$ cat src/rtl/partoserial_tx.sv
// partoserial_tx: byte-wide valid/ready input, MSB-first serial output at one
// bit per clk. After reset it sends a run of commas so the far-end receiver
// can lock onto byte boundaries. Once active it inserts a comma whenever the
// link idles, and after every MAX_BURST consecutive data bytes.
module partoserial_tx #(
  parameter int          SYNC_COMMAS = 4,
  parameter int          MAX_BURST   = 16,
  parameter logic [7:0]  COMMA       = 8'hBC
) (
  input  logic        clk,
  input  logic        reset,
  input  logic [7:0]  data_in,
  input  logic        valid_in,
  output logic        ready_out,
  output logic        data_out,
  output logic        active_out,
  output logic        comma_out,
  output logic [15:0] tx_count
);

  // burst_cnt only needs to reach MAX_BURST; keep at least one bit when forcing is off
  localparam int BURST_W = (MAX_BURST < 1) ? 1 : $clog2(MAX_BURST + 1);

  typedef enum logic {
    SYNC,
    ACTIVE
  } state_t;

  state_t               state;
  state_t               state_next;
  logic [7:0]           shreg;
  logic [2:0]           bit_cnt;
  logic [3:0]           comma_cnt;
  logic [BURST_W-1:0]   burst_cnt;
  logic                 byte_end;
  logic                 force_comma;
  logic                 take;
  logic                 sync_done;

  // Byte-boundary decode, handshake and sync-to-active transition
  always_comb begin
    state_next  = state;
    byte_end    = (bit_cnt == 3'd7);
    force_comma = (MAX_BURST != 0) && (burst_cnt == BURST_W'(MAX_BURST));
    ready_out   = (state == ACTIVE) && byte_end && !force_comma;
    take        = valid_in && ready_out;
    sync_done   = (state == SYNC) && byte_end && (comma_cnt == 4'(SYNC_COMMAS - 1));
    if (sync_done) begin
      state_next = ACTIVE;
    end
  end

  // State register; only reset can return the transmitter to SYNC
  always_ff @(posedge clk or posedge reset) begin
    if (reset) begin
      state <= SYNC;
    end else begin
      state <= state_next;
    end
  end

  // Shift register, bit/comma/burst counters and registered status flags
  always_ff @(posedge clk or posedge reset) begin
    if (reset) begin
      shreg      <= COMMA;
      bit_cnt    <= 3'd0;
      comma_cnt  <= 4'd0;
      burst_cnt  <= '0;
      active_out <= 1'b0;
      comma_out  <= 1'b1;
      tx_count   <= 16'd0;
    end else begin
      bit_cnt <= bit_cnt + 3'd1;
      if (!byte_end) begin
        shreg <= {shreg[6:0], 1'b0};
      end else if (state == SYNC) begin
        shreg     <= COMMA;
        comma_cnt <= comma_cnt + 4'd1;
        comma_out <= 1'b1;
        if (sync_done) begin
          active_out <= 1'b1;
        end
      end else if (take) begin
        shreg     <= data_in;
        comma_out <= 1'b0;
        tx_count  <= tx_count + 16'd1;
        burst_cnt <= burst_cnt + BURST_W'(1);
      end else begin
        shreg     <= COMMA;
        comma_out <= 1'b1;
        burst_cnt <= '0;
      end
    end
  end

  assign data_out = shreg[7];

endmodule

$ cat config.mk
export PLATFORM = ihp-sg13g2
export DESIGN_NAME = partoserial_tx
export DESIGN_NICKNAME = d
export VERILOG_FILES = /design/src/rtl/partoserial_tx.sv
export SDC_FILE = /design/constraint.sdc
export NUM_CORES = 1
export LEC_CHECK = 0
export ABC_AREA = 1
export BUFFER_PORTS_ARGS = -buffer_cell sg13g2_buf_4
export CAP_MARGIN = 0
export CORE_ASPECT_RATIO = 0.8
export CORE_UTILIZATION = 30
export DETAILED_ROUTE_END_ITERATION = 12
export GPL_ROUTABILITY_DRIVEN = 0
export MAX_ROUTING_LAYER = Metal4
export PLACE_DENSITY_LB_ADDON = 0.12
export SYNTH_ARGS = -nofsm -noshare
export SYNTH_HDL_FRONTEND = slang
export SYNTH_SLANG_ARGS = --single-unit
$ cat constraint.sdc
create_clock -name clk -period 1.3 [get_ports clk]
set_input_delay 0.13 -clock clk [delete_from_list [all_inputs] [get_ports clk]]
set_output_delay 0.13 -clock clk [all_outputs]
set_load 0.02 [all_outputs]
---- Word level (Yosys, flattened, before mapping) ----
Index checks and enable logic that the tools add are counted.
word-level totals
  register bits ........................... 39
  output and inout bits ................... 20
  word-level logic and storage cells ...... 32
operators by class
  add/subtract/negate cells ............... 4
  equal/unequal tests ..................... 3
  mux-type cells .......................... 6
  bitwise operators ....................... 1
  reduce and logical (&&, ||, !) cells .... 10
operators with widths
  kind                                                              number
  8-bit 2-to-1 mux                                                  3
  16-bit by 1-bit adder with 16-bit output (second input constant)  1
  3-bit AND reduction                                               2
  5-bit by 1-bit adder with 5-bit output (second input constant)    1
  5-bit == test (second input constant)                             1
  1-bit logical AND                                                 5
  5-bit 2-to-1 mux                                                  1
  4-bit by 1-bit adder with 4-bit output (second input constant)    1
  4-bit by 2-bit == test with 1-bit output (second input constant)  1
  2-bit AND reduction                                               2
  3-bit by 1-bit adder with 3-bit output (second input constant)    1
  3-bit == test (second input constant)                             1
  1-bit 2-to-1 mux                                                  2
  1-bit zero test                                                   1
  1-bit NOT                                                         1

---- Logic depth before layout (Yosys ltp) ----
Gate-level depths: netlist of the first run.
  word-level depth ........................ 7
  gate-level depth with buffers ........... 11

---- Worst setup path after synthesis of the first run ----
OpenSTA, ideal clock, no wires.
  kind .................................... register -> register
  start ................................... register tx_count[0]
  end ..................................... register tx_count[15]
  library setup time ...................... 0.119 ns
  data arrival time ....................... 1.145 ns
  required time ........................... 1.181 ns
  slack ................................... 0.036 ns
  stages on the path, launching flop included .. 9
  path buffers ............................ 0
  clock period less this slack ............ 1.264 ns
  path through ............................ dfrbpq_1 -> nand2_1 -> nor2_2 -> nand4_1 -> nor3_2 -> nand3_1 -> nor3_2 -> nand3_1 -> nand2_1
between the ends
  cells in the longest elaborated chain, start to end .. 1
ends and longest elaborated chain
  element                                   line  source
  from (decl)                               18    output logic [15:0] tx_count
  from (signal assigned)                    86    tx_count <= tx_count + 16'd1;
  16-bit by 1-bit adder with 16-bit output  86
Every way passes these cells.
A chain may end at the register's enable or synchronous reset.

---- Worst setup path in the final report of the first run ----
  start ................................... register tx_count[2]
  end ..................................... register tx_count[15]
The elaborated chain is that of the path after synthesis.

==> results.ini, run 1 <==
[detailed_routing]
routed_wl_mm = 4.82
avgRoutedWirePerCell_um = 22.5
via_count = 1147
final_antenna_net_count = 0
drtPass1Iterations = 4
drtIter0Drc = 29
drc = 0
viasPerCell = 5.36

[sta]
slew_violations = 0
setup_viol = 0
rsz0062_at_grt = yes
drv_fanout = 0
setup_slack_ns = 0.0481
finClkSkew_ns = 0.00365
slew_headroom = 0.921
tns_ns = 0
fin_crit_ns = 1.25
worst_pin_slew_ns = 0.197
fin_crit_sh = 0.963
fmax_ghz = 0.799
finalHoldViolations = 0

[global_route]
antenna_found_initial = 0
grtUsageTotal = 0.0554
gr-total-overflow = 0
grt_pass1_wl_mm = 7.65
grt_pass1_vias = 1217
grt_max_degree = 9

[layout]
n_antenna_cell = 0
drive_above_1_share = 0.271
final_common_cell = buf_4
nFillCells = 577
fin_area_mm2 = 0.00368
final_cell_mix = 40 x buf_4, 34 x dfrbpq_1, 19 x inv_1
syn_to_final_growth_pct = 26.4
layout.nets = 225

[setup_path]
cp.arrival_ns = 1.36
rrSetupSlack_ns = 0.05
path_delay_family = simple AND/OR/NAND/NOR gates
r2r-start = tx_count[2]$_DFFE_PP0P_
worstSetupStartpointType = flop
crit_type = reg -> reg
endpoint_kind = flop
r2r-end = tx_count[15]$_DFFE_PP0P_
worst_path_max_delay_cell = dfrbpq_2
cp_max_fo = 4
required_ns = 1.41
cpPeakStageDelay_ns = 0.19
cp.buffers_inverters = 1
worstRegToRegCells = 9
path_cells = nand2_2 -> nor2_2 -> nand4_1 -> nor3_2 -> nand3_1 -> buf_4 -> nor3_2 -> nand3_1 -> nand2_1

[yosys]
synth_top_area_frac = 0.639
synth_cell_types = 20
synth_seq_cells = 38
synth_cells = 152
synth_area_per_cell_um2 = 19.2
ys_warn_count = 1
synth_top_area_cell = dfrbpq_1
syn_area_mm2 = 0.00291
synth_area_leaders = dfrbpq_1 64%, xnor2_1 5.5%, nand2_1 4.2%
yosysSeqAreaShare = 0.639
synth_nets = 163

[floorplan]
core_mm2 = 0.00910
dieHeight_um = 123
io_pins = 31
rows = 22
n_tap_cell = 0
fp.dieArea_mm2 = 0.0179
die_w_um = 145
initial_core_util = 0.320

[hold_path]
hp-start = data_in[2]
hold_class = in -> reg
min_path_cells = 2
min_to = shreg[2]$_DFF_PP1_

[cts]
hold_buffers = 0
numCtsBuffers = 9
clock_path_buffers = 2
clkLatencyLatePin_ns = 0.23
clk_pin_slew_worst_paths_ns = 0.04
cts_root_buf = buf_4
cts.sinks = 38
cts_tree = built
htreeDepth = 3

[pwr]
power_density_mw_per_mm2 = 588
p_leak_nw = 358
p_total_mw = 2.16
peakVddDrop_v = 0.00333

[run]
maxCapViolations = 0

[placed_design]
place_ws_ns = -0.0279
io_buffers = 30
dpl-instance-area_mm2 = 0.00344
hpwlAfterDp_mm = 3.57

[outcome]
status = finished, final reports clean

==> state kept, by name, indices dropped and copies added, names as in the netlist <==
| signal | count |
|---|---|
| burst_cnt | 5 |
| bit_cnt | 3 |
| state | 1 |
| comma_out | 1 |
| shreg | 8 |
| tx_count | 16 |
| comma_cnt | 4 |
==> logic make-up (layout without fill, tap and decap cells) <==
kind of cell / after synthesis / in the layout / share of synthesized area
xor gates and xnor gates: 19 / 19 / 0.0947
buffers and inverters: 21 / 83 / 0.0461
DFF: 38 / 38 / 0.639
AOI/OAI and AO/OA: 14 / 14 / 0.0436
and+or+nand+nor: 60 / 60 / 0.176
==> synthesized netlist by cell type (all sizes together) <==
master,count
a21oi,4
and2,2
and3,1
buf,3
dfrbpq,38
inv,18
nand2,17
nand2b,3
nand3,9
nand4,1
nor2,17
nor2b,4
nor3,6
o21ai,10
xnor2,11
xor2,8
==> per-stage QoR <==
| step | hold slack (ns) | utilization | instances |
|---|---|---|---|
| final | 0.0518 | 0.405 | 214 |
| after global routing | 0.0255 | 0.405 | 214 |
| after CTS | 0.0372 | 0.397 | 207 |
| after detailed placement | 0.258 | 0.378 | 194 |
| after global placement | 0.257 | 0.378 | 194 |
| after floorplan | 0.211 | - | 152 |
==> per-layer routing <==
layer   GRT usage  wire length [um]  up-vias
Metal5          -                 0        -
Metal4          0                45        0
Metal3     0.0660              2100       11
Metal2     0.0969              2670      500
Metal1          -                 -      636
==> how the worst max path moves through the flow <==
stage	from	end	cells after the start
2_1_floorplan	tx_count[0]$_DFFE_PP0P_	tx_count[15]$_DFFE_PP0P_	8
4_1_cts	bit_cnt[0]$_DFF_PP0_	burst_cnt[2]$_DFFE_PP0P_	7
6_report	tx_count[2]$_DFFE_PP0P_	tx_count[15]$_DFFE_PP0P_	9
3_5_place_dp	tx_count[3]$_DFFE_PP0P_	tx_count[15]$_DFFE_PP0P_	8
5_1_grt	tx_count[2]$_DFFE_PP0P_	tx_count[15]$_DFFE_PP0P_	9
3_3_place_gp	bit_cnt[0]$_DFF_PP0_	tx_count[5]$_DFFE_PP0P_	7
==> power breakdown <==
group | internal (mW) | switching [mW]
combinational | 0.0362 | 0.0347
clock | 0.258 | 0.261
sequential | 1.57 | 0.00506
total | 1.86 | 0.301
==> repair_timing <==
action                     CTS  global route
gates resized for setup      2             8
pin swaps                    1            10
setup buffers                2             7
setup endpoints to repair    6            24
==> area by class of cell <==
cell class / count / area [um^2] / share of cell area
flip-flops and latches: 38 / 1870 / 0.508
multi-input cells: 93 / 931 / 0.253
repair buffers: 54 / 640 / 0.174
clock buffers: 9 / 131 / 0.0355
inverters: 18 / 99.8 / 0.0271
clock inverters: 2 / 10.9 / 0.00296
(Power assumes the default switching activity.)
==> run 2: changes to the inputs <==
--- a/config.mk
+++ b/config.mk
@@ -5,15 +5,16 @@
 export SDC_FILE = /design/constraint.sdc
 export NUM_CORES = 1
 export LEC_CHECK = 0
-export ABC_AREA = 1
 export BUFFER_PORTS_ARGS = -buffer_cell sg13g2_buf_4
 export CAP_MARGIN = 0
 export CORE_ASPECT_RATIO = 0.8
+export CORE_MARGIN = 22
 export CORE_UTILIZATION = 30
 export DETAILED_ROUTE_END_ITERATION = 12
 export GPL_ROUTABILITY_DRIVEN = 0
 export MAX_ROUTING_LAYER = Metal4
 export PLACE_DENSITY_LB_ADDON = 0.12
+export SKIP_CTS_REPAIR_TIMING = 1
 export SYNTH_ARGS = -nofsm -noshare
 export SYNTH_HDL_FRONTEND = slang
 export SYNTH_SLANG_ARGS = --single-unit
==> results.ini, run 2 <==
[outcome]
status = finished, final reports clean

[cts]
cts.sinks = 38  ; unchanged
clk_pin_slew_worst_paths_ns = 0.04  ; about the same
cts_root_buf = buf_4
clkLatencyLatePin_ns = 0.22  ; about the same
cts_tree = built
clock_path_buffers = 2  ; unchanged
numCtsBuffers = 9  ; unchanged
htreeDepth = 3  ; unchanged

[sta]
fin_crit_ns = 1.16  ; -0.0889 ns
finClkSkew_ns = 0.00431  ; +0.000658 ns
slew_violations = 0  ; unchanged
setup_viol = 0  ; unchanged
hold_ws_ns = 0.0508  ; -0.00103 ns
fin_crit_sh = 0.895  ; -0.0684
rsz0062_at_grt = no
finalHoldViolations = 0  ; unchanged
drv_fanout = 0  ; unchanged
worst_pin_slew_ns = 0.226  ; +0.0291 ns
slew_headroom = 0.910  ; -0.0116
fmax_ghz = 0.860  ; +7.6%
tns_ns = 0  ; unchanged

[floorplan]
die_w_um = 158  ; +9.0%
rows = 23  ; +4.5%
io_pins = 31  ; unchanged
core_mm2 = 0.00989  ; +8.7%
initial_core_util = 0.316  ; -0.00370
n_tap_cell = 0  ; unchanged
dieHeight_um = 135  ; +9.9%
fp.dieArea_mm2 = 0.0214  ; +20%

[setup_path]
path_delay_family = simple AND/OR/NAND/NOR gates
cpPeakStageDelay_ns = 0.23  ; +0.04 ns
cp_max_fo = 7  ; +3
cp.buffers_inverters = 1  ; unchanged
endpoint_kind = output port
rrSetupSlack_ns = 0.15  ; +0.10 ns
cp.arrival_ns = 1.03  ; -0.33 ns
crit_type = reg -> out
worst_path_max_delay_cell = dfrbpq_1
path_cells = nor4_1 -> and2_2 -> nor2_1 -> buf_4
required_ns = 1.17  ; -0.24 ns
worstSetupStartpointType = flop

[layout]
top_regs = tx_count: 16 flops, shreg: 8 flops, burst_cnt: 5 flops
n_antenna_cell = 0  ; unchanged
layout.nets = 216  ; -4.0%
syn_to_final_growth_pct = 19.5
final_common_cell = buf_4
nFillCells = 622  ; +7.8%
final_cell_mix = 41 x buf_4, 38 x dfrbpq_1, 15 x xnor2_1
drive_above_1_share = 0.234  ; -0.0369
largest_reg_flops = 16  ; unchanged
top_register = tx_count

[yosys]
synth_nets = 170  ; +4.3%
synth_cells = 159  ; +4.6%
yosysSeqAreaShare = 0.595  ; -0.0441
synth_top_area_frac = 0.595  ; -0.0441
yosysMostFrequentCell = dfrbpq_1
synth_area_per_cell_um2 = 19.7  ; +2.7%
syn_area_mm2 = 0.00313  ; +7.4%
synth_top_area_cell = dfrbpq_1
synth_seq_cells = 38  ; unchanged
synth_ff_type = dfrbpq_1
synth_area_leaders = dfrbpq_1 60%, xnor2_1 7.0%, nand4_1 4.5%
synth_cell_types = 27  ; +35%
ys_warn_count = 1  ; unchanged
synth_common_cells = 38 x dfrbpq_1, 15 x xnor2_1, 13 x nand2_1, 13 x nand4_1, 12 x o21ai_1

[global_route]
grtUsageTotal = 0.0525  ; -0.00286
grt_max_degree = 9  ; unchanged
antenna_found_initial = 0  ; unchanged
gr-total-overflow = 0  ; unchanged
grt_pass1_wl_mm = 8.49  ; +11%
grt_pass1_vias = 1346  ; +11%

[detailed_routing]
final_antenna_net_count = 0  ; unchanged
drtIter0Drc = 44  ; +52%
via_count = 1213  ; +5.8%
avgRoutedWirePerCell_um = 26.3  ; +17%
drtPass1Iterations = 4  ; unchanged
viasPerCell = 5.92  ; +10%
routed_wl_mm = 5.40  ; +12%
drc = 0  ; unchanged

[pwr]
p_leak_nw = 404  ; +13%
power_density_mw_per_mm2 = 588  ; about the same
peakVddDrop_v = 0.00328  ; -1.5%

[placed_design]
io_buffers = 30  ; unchanged
hpwlAfterDp_mm = 4.18  ; +17%

[run]
maxCapViolations = 0  ; unchanged

[hold_path]
hold_class = in -> reg

==> run 2: cell types whose count changed in the layout (fill, tap and decap cells not counted), sizes merged, moves of 3 or more <==
cell / before / now
nor4: 0 / 4
nor2: 17 / 7
and4: 0 / 3
nand2: 17 / 14
nor2b: 4 / 1
nand4: 1 / 13
inv: 20 / 10
buf: 63 / 52
xnor2: 11 / 15
or2: 0 / 3
==> run 2: cell families (layout without fill, tap and decap cells) <==
| kind of cell | Yosys count | after routing | synth area share |
|---|---|---|---|
| AND/OR/NAND/NOR | 66 | 66 | 0.206 |
| flip-flops | 38 | 38 | 0.595 |
| buffers and inverters | 16 | 62 | 0.0447 |
| AO/OA/AOI/OAI | 17 | 17 | 0.0522 |
| XOR/XNOR | 22 | 22 | 0.102 |
==> run 2: path summary, 6_finish.rpt <==
path | from | endpoint | depth (start not counted)
max | burst_cnt[1]$_DFFE_PP0P_ | ready_out | 4
min | data_in[0] | shreg[0]$_DFF_PP0_ | 2
max reg2reg | bit_cnt[0]$_DFF_PP0_ | tx_count[15]$_DFFE_PP0P_ | 6
min reg2reg | shreg[2]$_DFF_PP1_ | shreg[3]$_DFF_PP1_ | 2
max in group asynchronous | reset | shreg[7]$_DFF_PP1_ | 4
min in group asynchronous | reset | comma_cnt[0]$_DFFE_PP0P_ | 2
==> run 2: final cells by class <==
type	count	area, um^2	area share
Multi-Input combinational cell	105	1130	0.302
Timing Repair Buffer	43	562	0.150
Sequential cell	38	1860	0.498
Clock inverter	2	10.9	0.00291
Inverter	8	43.5	0.0117
Clock buffer	9	131	0.0350
==> run 2: metrics by stage <==
stage	setup WS (ns)	instance area [um^2]	util	power [mW]	instances
3_5_place_dp	0.129	3570	0.361	1.70	192
2_1_floorplan	0.186	3130	-	1.65	159
4_1_cts	0.0654	3710	0.376	2.23	203
5_1_grt	0.0184	3740	0.378	2.28	205
6_report	0.137	3740	0.378	2.20	205
3_3_place_gp	0.137	3570	0.361	1.70	192
==> run 2: report_power, final <==
| group | total, mW | internal, mW | switching [mW] |
|---|---|---|---|
| logic | 0.0890 | 0.0433 | 0.0457 |
| clock network | 0.518 | 0.258 | 0.259 |
| registers | 1.59 | 1.58 | 0.0127 |
==> run 2: layer usage <==
layer   wire length, um  up-vias  global-route usage
Metal3             2450        7              0.0632
Metal1                -      667                   -
Metal2             2940      539              0.0912
Metal5                0        -                   -
Metal4               13        0                   0
==> run 3: changes to the inputs <==
--- a/config.mk
+++ b/config.mk
@@ -14,6 +14,7 @@
 export GPL_ROUTABILITY_DRIVEN = 0
 export MAX_ROUTING_LAYER = Metal4
 export PLACE_DENSITY_LB_ADDON = 0.12
+export REMOVE_ABC_BUFFERS = 1
 export SKIP_CTS_REPAIR_TIMING = 1
 export SYNTH_ARGS = -nofsm -noshare
 export SYNTH_HDL_FRONTEND = slang
==> constraint.sdc (replaced) <==
create_clock -name clk -period 1 [get_ports clk]
set_input_delay 0.1 -clock clk [delete_from_list [all_inputs] [get_ports clk]]
set_output_delay 0.1 -clock clk [all_outputs]
set_load 0.02 [all_outputs]
==> results.ini, run 3 (same netlist as run 2, synthesis figures left out) <==
[outcome]
status = finished with violations
violations = negative setup slack

[detailed_routing]
drc = 0  ; unchanged
via_count = 1320  ; +8.8%
routed_wl_mm = 5.79  ; +7.1%
drtIter0Drc = 40  ; -9.1%
metal4_length_um = 38  ; +190%
avgRoutedWirePerCell_um = 24.3  ; -7.7%
route.metal3.wl_mm = 2.46  ; +0.41%
top_layer_used = Metal4
wl_metal2_mm = 3.29  ; +12%
viasPerCell = 5.55  ; -6.3%
final_antenna_net_count = 0  ; unchanged
drtPass1Iterations = 4  ; unchanged

[setup_path]
worstSetupStartpointType = flop
path_cells = nor4_2 -> and2_2 -> nor2_2 -> buf_4
critPathLaunch = burst_cnt[0]$_DFFE_PP0P_
r2r-start = bit_cnt[1]$_DFF_PP0_
crit_type = reg -> out
cp_max_fo = 7  ; unchanged
required_ns = 0.90  ; -0.27 ns
worst_path_max_delay_cell = and2_2
cp.arrival_ns = 0.94  ; -0.09 ns
cpPeakStageDelay_ns = 0.21  ; -0.02 ns
endpoint_kind = output port

[global_route]
gr-total-overflow = 0  ; unchanged
grt_pass1_vias = 1457  ; +8.2%
grt_max_degree = 9  ; unchanged
antenna_found_initial = 0  ; unchanged
grtUsageTotal = 0.0552  ; +0.00264
grt_pass1_wl_mm = 8.99  ; +5.9%

[pwr]
p_int_mw = 2.46  ; +31%
peakVddDrop_v = 0.0207  ; +530%
power_density_mw_per_mm2 = 711  ; +21%
power_frac_comb = 0.050  ; +0.010
seq_power_share = 0.714  ; -0.010
p_clk_frac = 0.236  ; about the same
p_leak_nw = 387  ; -4.2%
p_switching_uw = 426  ; +34%
swShare = 0.148  ; +0.00318

[cts]
cts.sinks = 38  ; unchanged
cts_tree = built
clock_path_buffers = 2  ; unchanged
htreeDepth = 3  ; unchanged
cts_root_buf = buf_4
clkLatencyLatePin_ns = 0.23  ; about the same
numCtsBuffers = 9  ; unchanged
clk_pin_slew_worst_paths_ns = 0.04  ; about the same

[sta]
slew_headroom = 0.901  ; -0.00845
setup_viol = 9  ; +9
tns_ns = -0.0808  ; -0.0808 ns
drv_fanout = 0  ; unchanged
rsz0062_at_grt = yes
finalHoldViolations = 0  ; unchanged
worst_pin_slew_ns = 0.248  ; +0.0212 ns
finClkSkew_ns = 0.00350  ; -0.000805 ns
slew_violations = 0  ; unchanged
setup_slack_ns = -0.0413  ; -0.178 ns
fin_crit_sh = 1.04
fmax_ghz = 0.960
fin_crit_ns = 1.04

[floorplan]
dieHeight_um = 135  ; unchanged
initial_core_util = 0.316  ; unchanged
die_w_um = 158  ; unchanged
fp.dieArea_mm2 = 0.0214  ; unchanged
core_mm2 = 0.00989  ; unchanged
n_tap_cell = 0  ; unchanged
io_pins = 31  ; unchanged
rows = 23  ; unchanged

[layout]
fin_cells = 238  ; +16%
n_antenna_cell = 0  ; unchanged
syn_to_final_growth_pct = 29.8
layout.nets = 249  ; +15%
drive_above_1_share = 0.252  ; +0.0180
largest_reg_flops = 16  ; unchanged
final_common_cell = buf_4
final_cell_mix = 43 x buf_4, 38 x dfrbpq_1, 33 x buf_1
top_regs = tx_count: 16 flops, shreg: 8 flops, burst_cnt: 5 flops
post-route-util = 0.411  ; +0.0327
top_register = tx_count
fin_area_mm2 = 0.00406  ; +8.6%

[placed_design]
io_buffers = 30  ; unchanged
dpl-instance-area_mm2 = 0.00382  ; +6.9%
place_ws_ns = -0.0948  ; -0.224 ns
hpwlAfterDp_mm = 4.41  ; +5.6%
dp_cells = 222  ; +16%

[run]
maxCapViolations = 0  ; unchanged

[hold_path]
hp-start = data_in[4]
hold_class = in -> reg

-- run 3: cell types whose count changed in the layout (fill, tap and decap cells not counted), sizes merged --
cell         delta
buf            +31
dlygate4sd3     +2
-- run 3: worst paths after layout --
path	endpoint	slack (ns)	cells past startpoint
worst max-delay path	ready_out	-0.04	4
worst min-delay path	shreg[4]$_DFF_PP1_	0.02	2
worst max register to register	tx_count[3]$_DFFE_PP0P_	-0.01	5
worst min register to register	shreg[4]$_DFF_PP1_	0.27	2
max in group asynchronous	tx_count[8]$_DFFE_PP0P_	0.46	3
min in group asynchronous	shreg[0]$_DFF_PP0_	0.22	2
-- run 3: cell type report --
| cell class | count | area, um^2 |
|---|---|---|
| Timing Repair Buffer | 76 | 858 |
| Multi-Input combinational cell | 105 | 1160 |
| Sequential cell | 38 | 1860 |
| Clock buffer | 9 | 131 |
| Inverter | 8 | 43.5 |
| Clock inverter | 2 | 10.9 |
| Fill cell | 608 | 5830 |
-- run 3: power by group through the flow --
stage	Combinational (mW)	Clock, mW	Sequential, mW
detailed placement	0.141	0	2.08
finish	0.144	0.681	2.06
CTS	0.142	0.704	2.06
global route	0.157	0.762	2.06
global placement	0.139	0	2.08
floorplan	0.0381	0	2.10
-- run 3: worst max-delay path: cells and delay by family, from the launching register on --
| family | cells | cell delay (ns) |
|---|---|---|
| flip-flops | 1 | 0.19 |
| AND/OR/NAND/NOR | 3 | 0.45 |
| buffers and inverters | 1 | 0.09 |
-- run 3: per-layer routing --
layer   vias to the layer above  GRT usage
Metal1                      734          -
Metal2                      580     0.0984
Metal3                        6     0.0643
Metal4                        0          0
Metal5                        -          -
-- run 3: stage by stage --
step	hold slack [ns]	total power, mW
final	0.0180	2.89
after global routing	0.0000790	2.98
after CTS	0.00792	2.91
after detailed placement	0.255	2.23
after global placement	0.253	2.22
after floorplan	0.181	2.14
